<file path="src/rtl/leg_imem_loader.sv">
// leg_imem_loader
//   Instruction memory with a byte-stream program loader in front of a small
//   CPU. A load request fills the first i_load_len bytes of memory. The CPU
//   may fetch from memory only after a load completes, and only until it is
//   halted or a new load begins.
//
// Ports
//   i_clk          clock, all state updates on the rising edge
//   i_rst          asynchronous active-high reset
//   i_load_start   one-cycle load request, i_load_len sampled with it
//   i_load_len     byte count, legal 1..DEPTH
//   i_byte_valid   loader stream valid
//   i_byte         loader stream data
//   o_byte_ready   high exactly while loading
//   i_halt         one-cycle pulse that stops the CPU (RUN -> IDLE)
//   i_fetch_req    CPU fetch request
//   i_fetch_addr   CPU fetch address
//   o_fetch_valid  fetch data valid, one cycle after a serviced request
//   o_fetch_data   fetched byte, holds when no request is serviced
//   o_cpu_run      CPU permitted to fetch/execute
//   o_load_done    one-cycle pulse when the last byte is written
//   o_err          one-cycle pulse for a load request with an illegal length
module leg_imem_loader #(
    parameter int DATA_W = 8,
    parameter int ADDR_W = 4
) (
    input  logic              i_clk,
    input  logic              i_rst,
    input  logic              i_load_start,
    input  logic [ADDR_W:0]   i_load_len,
    input  logic              i_byte_valid,
    input  logic [DATA_W-1:0] i_byte,
    output logic              o_byte_ready,
    input  logic              i_halt,
    input  logic              i_fetch_req,
    input  logic [ADDR_W-1:0] i_fetch_addr,
    output logic              o_fetch_valid,
    output logic [DATA_W-1:0] o_fetch_data,
    output logic              o_cpu_run,
    output logic              o_load_done,
    output logic              o_err
);

    localparam int DEPTH = 2 ** ADDR_W;
    localparam logic [ADDR_W:0] DEPTH_LEN = (ADDR_W + 1)'(DEPTH);

    typedef enum logic [1:0] {
        ST_IDLE,
        ST_LOAD,
        ST_RUN
    } state_t;

    state_t              state_reg;
    logic [ADDR_W-1:0]   ptr_reg;
    logic [ADDR_W:0]     cnt_reg;
    logic [DATA_W-1:0]   mem_reg [DEPTH];

    logic                byte_ready_reg;
    logic                cpu_run_reg;
    logic                load_done_reg;
    logic                err_reg;
    logic                fetch_valid_reg;
    logic [DATA_W-1:0]   fetch_data_reg;

    logic                len_legal;
    logic                wr_en;

    assign len_legal = (i_load_len != '0) && (i_load_len <= DEPTH_LEN);
    // byte_ready_reg is high exactly in LOAD, so this is the valid/ready handshake.
    assign wr_en     = byte_ready_reg && i_byte_valid;

    // Memory lives in flops so the whole array can be cleared by reset.
    always_ff @(posedge i_clk or posedge i_rst) begin
        if (i_rst) begin
            for (int i = 0; i < DEPTH; i++) begin
                mem_reg[i] <= '0;
            end
        end else if (wr_en) begin
            mem_reg[ptr_reg] <= i_byte;
        end
    end

    // Control FSM with registered outputs.
    always_ff @(posedge i_clk or posedge i_rst) begin
        if (i_rst) begin
            state_reg      <= ST_IDLE;
            ptr_reg        <= '0;
            cnt_reg        <= '0;
            byte_ready_reg <= 1'b0;
            cpu_run_reg    <= 1'b0;
            load_done_reg  <= 1'b0;
            err_reg        <= 1'b0;
        end else begin
            load_done_reg <= 1'b0;
            err_reg       <= 1'b0;
            case (state_reg)
                ST_IDLE: begin
                    if (i_load_start) begin
                        if (len_legal) begin
                            state_reg      <= ST_LOAD;
                            ptr_reg        <= '0;
                            cnt_reg        <= i_load_len;
                            byte_ready_reg <= 1'b1;
                        end else begin
                            err_reg <= 1'b1;
                        end
                    end
                end
                ST_LOAD: begin
                    // New load requests are ignored until this one finishes.
                    if (wr_en) begin
                        ptr_reg <= ptr_reg + 1'b1;
                        cnt_reg <= cnt_reg - 1'b1;
                        if (cnt_reg == (ADDR_W + 1)'(1)) begin
                            // Pointer may wrap after a full-depth load, but no
                            // further write can happen outside LOAD.
                            state_reg      <= ST_RUN;
                            byte_ready_reg <= 1'b0;
                            cpu_run_reg    <= 1'b1;
                            load_done_reg  <= 1'b1;
                        end
                    end
                end
                ST_RUN: begin
                    // A load request (legal or not) takes priority over halt.
                    if (i_load_start) begin
                        if (len_legal) begin
                            state_reg      <= ST_LOAD;
                            ptr_reg        <= '0;
                            cnt_reg        <= i_load_len;
                            byte_ready_reg <= 1'b1;
                            cpu_run_reg    <= 1'b0;
                        end else begin
                            err_reg <= 1'b1;
                        end
                    end else if (i_halt) begin
                        state_reg   <= ST_IDLE;
                        cpu_run_reg <= 1'b0;
                    end
                end
                default: begin
                    state_reg      <= ST_IDLE;
                    byte_ready_reg <= 1'b0;
                    cpu_run_reg    <= 1'b0;
                end
            endcase
        end
    end

    // Fetch port: one-cycle latency, data holds when nothing is serviced.
    always_ff @(posedge i_clk or posedge i_rst) begin
        if (i_rst) begin
            fetch_valid_reg <= 1'b0;
            fetch_data_reg  <= '0;
        end else begin
            fetch_valid_reg <= i_fetch_req && cpu_run_reg;
            if (i_fetch_req && cpu_run_reg) begin
                fetch_data_reg <= mem_reg[i_fetch_addr];
            end
        end
    end

    assign o_byte_ready  = byte_ready_reg;
    assign o_cpu_run     = cpu_run_reg;
    assign o_load_done   = load_done_reg;
    assign o_err         = err_reg;
    assign o_fetch_valid = fetch_valid_reg;
    assign o_fetch_data  = fetch_data_reg;

endmodule

</file>
<file path="config.mk">
export PLATFORM = asap7
export DESIGN_NAME = leg_imem_loader
export DESIGN_NICKNAME = d
export VERILOG_FILES = /design/src/rtl/leg_imem_loader.sv
export SDC_FILE = /design/constraint.sdc
export NUM_CORES = 1
export LEC_CHECK = 0
export BUFFER_PORTS_ARGS = -buffer_cell BUFx2_ASAP7_75t_R
export CAP_MARGIN = 20
export CELL_PAD_IN_SITES_DETAIL_PLACEMENT = 1
export CELL_PAD_IN_SITES_GLOBAL_PLACEMENT = 1
export CORE_AREA = 1 1 16.4 16.6
export CORNER = TC
export CTS_CLUSTER_SIZE = 14
export DETAILED_ROUTE_END_ITERATION = 10
export DIE_AREA = 0 0 17.4 17.6
export HOLD_SLACK_MARGIN = 5.0
export PLACE_DENSITY_LB_ADDON = 0.1
export SYNTH_ARGS = -nofsm -noshare
export SYNTH_HDL_FRONTEND = slang
export SYNTH_SLANG_ARGS = --single-unit
</file>
<file path="constraint.sdc">
# times in ps, capacitances in fF
create_clock -name i_clk -period 930 [get_ports i_clk]
set_input_delay 139.5 -clock i_clk [delete_from_list [all_inputs] [get_ports i_clk]]
set_output_delay 139.5 -clock i_clk [all_outputs]
set_load 1 [all_outputs]
</file>
==> qor.yml, run 1 <==
sta:
  finalHoldViolations: 0
  tns_ps: 0
  worst_pin_slew_ps: 209
  fin_crit_ps: 399
  fin_ws_ps: 531
  setup_viol: 0
  slew_headroom_pct: 34.8
  slew_violations: 0
  max_freq_mhz: 2500
  min_period_over_period_pct: 42.9
  rsz0062_at_grt: "no"
  clock-skew-final_ps: 6.19
  timing.hold.ws_ps: 61.2
clocking:
  tritoncts_num_sinks: 152
  postCtsSetupBuffers: 0
  htree_levels: 4
  path_clk_slew_ps: 16
  cts_tree: "built"
  cts_buffers: 17
  clock_latency_ps: 86
  clockBufferDepth: 2
  cts_hold_buf: 0
  postCtsResizedCells: 0
  clock-root-buffer: "BUFx4"
finish:
  largest_register_ffs: 128
  area_growth_pct: 10.3
  layout-drive-gt1-share_pct: 30.1
  fin_nets: 971
  finalNonFillerCells: 1075
  antenna_cells: 0
  fillers: 1574
setup_path:
  r2r-end: "mem_reg[91]$_DFFE_PP0P_"
  worstRegToRegCells: 4
  critical_path_class: "input port to register"
  crit_path_end_kind: "register"
  start_kind: "input port"
  arrival_ps: 471
  r2r_slack_ps: 540
  cp_max_fo: 48
  crit-reg2reg-launch: "ptr_reg[0]$_DFFE_PP0P_"
  required_ps: 1002
detailed_routing:
  route.detailed.drc: 0
  drt_iter0_markers: 190
  via_per_inst: 7.58
  vias: 8147
  wirelength_um: 2690
  drtAntennaViolNets: 0
  wl_per_cell_um: 2.51
  drtPass1Iterations: 4
yosys:
  synth_warnings: 1
  syn_area_per_cell_um2: 0.148
  synth_cells: 796
  synth_area_leader_cell: "DFFASRHQNx1"
  synth.distinct_cells: 36
  synth_top_area_share_pct: 48.9
  ys_top_cells_by_count: "NAND2x1, DFFASRHQNx1, OA21x2, AO21x1, INVx1"
  async_flop_share_pct: 100
  ys_top_cells_by_area: "DFFASRHQNx1, NAND2x1, OA21x2"
  syn_area_um2: 118
  yosysMostFrequentCell: "NAND2x1"
  synth_seq_cells: 152
  ys_seq_area_share_pct: 48.9
  synth_ff_type: "DFFASRHQNx1"
die:
  num_rows: 57
  initial_core_util_pct: 49.9
  fp.dieArea_um2: 306
  core-area_um2: 236
  fp.dieW_um: 17.4
  io_pins: 36
  die_h_um: 17.6
place:
  place_inst: 1043
  post-place-ws_ps: 466
  dpl.hpwl_um: 1820
  place.port_buffers: 35
  place_congestion: 0.585
hold_path:
  min_from: "mem_reg[122]$_DFFE_PP0P_"
  hold_depth: 1
  holdCritPathClass: "register to register"
  worstHoldEndpoint: "mem_reg[122]$_DFFE_PP0P_"
power:
  powerDensity_nw_per_um2: 6590
  vdd_drop_max_uv: 1650
  power_leakage_uw: 0.0884
job:
  drv_cap: 0
status:
  status: "finished clean"
global_route:
  grt_usage_pct: 10.9
  grt_pass1_wl_um: 4180
  grt_pass1_vias: 7564
  grt_max_degree: 99
  grt.overflow.total: 0
## critical path: stages
cell and delay, ps:
BUFx3 59, BUFx3 96, NAND2x1 18, AO33x2 44
OR4x1 40, OA211x2 37
## cell usage in the layout, fill, tap and decap left out, types with 2 or more instances in the layout
| master | netlist | routed |
|---|---|---|
| OR3x1 | 12 | 12 |
| AOI21x1 | 5 | 5 |
| OR4x1 | 13 | 13 |
| INVx5 | 0 | 4 |
| AO21x1 | 57 | 57 |
| NAND2x2 | 5 | 5 |
| BUFx3 | 19 | 2 |
| TIEHIx1 | 1 | 152 |
| INVx6 | 0 | 3 |
| INVx2 | 5 | 5 |
| AOI22x1 | 5 | 5 |
| OA211x2 | 38 | 38 |
| OAI21x1 | 5 | 5 |
| BUFx8 | 0 | 2 |
| AND2x4 | 4 | 4 |
| AO33x2 | 12 | 12 |
| INVx3 | 1 | 2 |
| OR5x1 | 4 | 4 |
| OA21x2 | 133 | 133 |
| AND2x2 | 17 | 17 |
| INVx1 | 56 | 55 |
| INVx4 | 1 | 5 |
| AND3x1 | 4 | 4 |
| BUFx2 | 16 | 35 |
| NOR2x1 | 8 | 8 |
| AND4x1 | 7 | 7 |
| DFFASRHQNx1 | 152 | 152 |
| NAND2x1 | 188 | 188 |
| BUFx10 | 0 | 17 |
## worst max path at each step
stage | start | endpoint
floorplan | i_rst | cnt_reg[0]$_DFFE_PP0P_
global placement | i_fetch_addr[0] | o_fetch_data[4]$_DFFE_PP0P_
detailed placement | i_fetch_addr[0] | o_fetch_data[5]$_DFFE_PP0P_
CTS | ptr_reg[0]$_DFFE_PP0P_ | mem_reg[91]$_DFFE_PP0P_
global route | i_fetch_addr[0] | o_fetch_data[4]$_DFFE_PP0P_
finish | i_fetch_addr[0] | o_fetch_data[4]$_DFFE_PP0P_
## per-stage QoR
| step | cell area (µm²) | power (µW) | utilization, % |
|---|---|---|---|
| final | 130 | 857 | 55.1 |
| after global routing | 130 | 883 | 55.1 |
| after CTS | 130 | 857 | 55.1 |
| after detailed placement | 125 | 681 | 52.9 |
| after global placement | 125 | 673 | 52.9 |
| after floorplan | 124 | 647 | - |
## area by class of cell
| class | instances | area, µm² | share of cell area (%) |
|---|---|---|---|
| tap | 114 | 3.32 | 2.56 |
| inverter | 63 | 2.95 | 2.27 |
| tie | 152 | 6.65 | 5.12 |
| sequential | 152 | 57.6 | 44.3 |
| clock buffer | 21 | 3.99 | 3.07 |
| multi-input combinational | 525 | 51.5 | 39.7 |
| clock inverter | 11 | 1.09 | 0.841 |
| timing repair buffer | 37 | 2.80 | 2.15 |
## kinds of logic after synthesis
group           Yosys count  synth area share [%]
simple gates            266                  20.6
compound gates          258                  22.9
flops                   152                  48.9
buf+inv                 118                  7.36
xor+xnor                  1                 0.148
other cells               1                0.0371
## metal layers
layer / global-route usage [%] / part of all wire (%) / up-vias / wire length (µm)
M7: 0 / 0 / - / 0
M6: 0 / 0 / 0 / 0
M5: 2.07 / 1.7 / 0 / 45
M4: 2.91 / 9.7 / 51 / 261
M3: 22.1 / 50 / 518 / 1340
M2: 26.5 / 39 / 4731 / 1040
M1: - / - / 2847 / -
## report_power, final
group / leakage, µW / internal, µW / total (µW) / switching (µW)
registers: 0.0284 / 314 / 380 / 65.6
logic: 0.0528 / 165 / 300 / 135
clock network: 0.00724 / 94.5 / 177 / 82.3
total: 0.0884 / 573 / 857 / 283
(Power assumes the default switching activity.)
==> run 2: changes to the inputs <==
--- a/config.mk
+++ b/config.mk
@@ -9,11 +9,11 @@
 export CAP_MARGIN = 20
 export CELL_PAD_IN_SITES_DETAIL_PLACEMENT = 1
 export CELL_PAD_IN_SITES_GLOBAL_PLACEMENT = 1
-export CORE_AREA = 1 1 16.4 16.6
+export CORE_AREA = 1 1 17.2 17.4
 export CORNER = TC
 export CTS_CLUSTER_SIZE = 14
 export DETAILED_ROUTE_END_ITERATION = 10
-export DIE_AREA = 0 0 17.4 17.6
+export DIE_AREA = 0 0 18.2 18.4
 export HOLD_SLACK_MARGIN = 5.0
 export PLACE_DENSITY_LB_ADDON = 0.1
 export SYNTH_ARGS = -nofsm -noshare
==> constraint.sdc (replaced) <==
# times in ps, capacitances in fF
create_clock -name i_clk -period 330 [get_ports i_clk]
set_input_delay 49.5 -clock i_clk [delete_from_list [all_inputs] [get_ports i_clk]]
set_output_delay 49.5 -clock i_clk [all_outputs]
set_load 1 [all_outputs]
==> qor.yml, run 2 (synthesized netlist as in run 1, its figures left out) <==
status:
  status: "finished clean"
sta:
  max_freq_mhz: 3400
  finalHoldViolations: 0
  rsz0062_at_grt: "no"
  slew_headroom_pct: 58.5
  worst_pin_slew_ps: 133
  min_period_over_period_pct: 89.2
  timing.hold.ws_ps: 10.3
  tns_ps: 0
  setup_viol: 0
  fin_crit_ps: 294
  clock-skew-final_ps: 6.17
  slew_violations: 0
setup_path:
  critical_path_buf_inv_count: 1
  critical_path_class: "register to register"
  cp_max_fo: 16
  required_ps: 395
  crit_path_max_incr_delay_ps: 91
  cpMaxStageDelayCell: "DFFASRHQNx1"
  crit_path_end_kind: "register"
  cpLargestDelayFamily: "simple AND/OR/NAND/NOR gates"
  arrival_ps: 360
  crit_chain: "INVx2 -> AND4x2 -> NAND2x2 -> NAND2x1 -> OA21x2"
  start_kind: "register"
die:
  fp.dieW_um: 18.2
  core-area_um2: 262
  fp.dieArea_um2: 335
  die_h_um: 18.4
  io_pins: 36
  num_rows: 60
  initial_core_util_pct: 45.1
detailed_routing:
  route.detailed.drc: 0
  via_per_inst: 7.40
  wl_per_cell_um: 2.54
  drtPass1Iterations: 4
  drt_iter0_markers: 197
  wirelength_um: 2820
  vias: 8216
  drtAntennaViolNets: 0
place:
  place_congestion: 0.569
  place.port_buffers: 35
  dpl.hpwl_um: 1940
global_route:
  grt_pass1_vias: 7791
  grt_max_degree: 45
  grt_usage_pct: 10.4
  grt_pass1_wl_um: 4340
  grt.overflow.total: 0
clocking:
  path_clk_slew_ps: 18
  tritoncts_num_sinks: 152
  cts_buffers: 17
  cts_tree: "built"
  clock-root-buffer: "BUFx4"
  clockBufferDepth: 2
  clock_latency_ps: 86
  htree_levels: 4
finish:
  layout-drive-gt1-share_pct: 32.2
  area_growth_pct: 13.9
  final_common_cell: "NAND2x1"
  layout_common_cells: "NAND2x1, DFFASRHQNx1, TIEHIx1"
  antenna_cells: 0
  fin_nets: 1001
  largest_register_ffs: 128
power:
  power_leakage_uw: 0.0931
  vdd_drop_max_uv: 5650
  power_uw: 2430
  powerDensity_nw_per_um2: 18100
job:
  drv_cap: 0
hold_path:
  holdCritPathClass: "input port to register"
==> run 2: per-layer routing <==
metal | up-vias | track usage (%) | wire length [µm]
M1 | 2906 | - | -
M2 | 4850 | 24.5 | 1070
M3 | 422 | 22.2 | 1490
M4 | 38 | 1.87 | 213
M5 | 0 | 2.08 | 46
M6 | 0 | 0 | 0
M7 | - | 0 | 0
==> run 2: repair_timing <==
action	in CTS	in global routing
hold buffers	8	0
endpoints found under the hold margin	40	0
setup buffers	0	0
resized for setup	0	0
==> run 2: path summary, 6_finish.rpt <==
kind	slack (ps)	to	cells past startpoint	from
hold reg to reg	61	mem_reg[120]$_DFFE_PP0P_	1	mem_reg[120]$_DFFE_PP0P_
min in group asynchronous	11	mem_reg[70]$_DFFE_PP0P_	4	i_rst
setup reg to reg	36	mem_reg[50]$_DFFE_PP0P_	5	ptr_reg[0]$_DFFE_PP0P_
hold / removal	10	cnt_reg[4]$_DFFE_PP0P_	4	i_load_len[4]
setup / recovery	36	mem_reg[50]$_DFFE_PP0P_	5	ptr_reg[0]$_DFFE_PP0P_
max in group asynchronous	200	mem_reg[127]$_DFFE_PP0P_	5	i_rst
==> run 2: metrics by stage <==
step                setup WS (ps)  utilization, %  cells  area [µm²]
detailed placement           44.9            48.6   1071         127
CTS                          42.1            51.3   1111         134
floorplan                    69.9               -    947         124
global placement             42.5            48.6   1071         127
finish                       35.6            51.3   1111         134
global route                 30.8            51.3   1111         134
==> run 2: area by class of cell <==
| type | count | area [µm²] |
|---|---|---|
| tie cells | 152 | 6.65 |
| inverters | 63 | 2.95 |
| multi-input cells | 525 | 51.5 |
| clock inverters | 14 | 2.90 |
| well taps | 120 | 3.50 |
| repair buffers | 67 | 5.54 |
| fillers | 1717 | 127 |
| flip-flops and latches | 152 | 57.6 |
| clock buffers | 18 | 3.54 |
==> run 2: tightest hold or removal path, cell delays in order <==
cell and delay (ps):
BUFx2 15, INVx1 12, AO32x1 24, AOI22x1 10
==> run 2: report_power, final <==
part / switching [µW] / leakage [µW] / total, µW / internal [µW]
clock network: 260 / 0.00734 / 513 / 253
logic: 386 / 0.0574 / 862 / 475
registers: 174 / 0.0284 / 1060 / 885
total: 820 / 0.0931 / 2430 / 1610
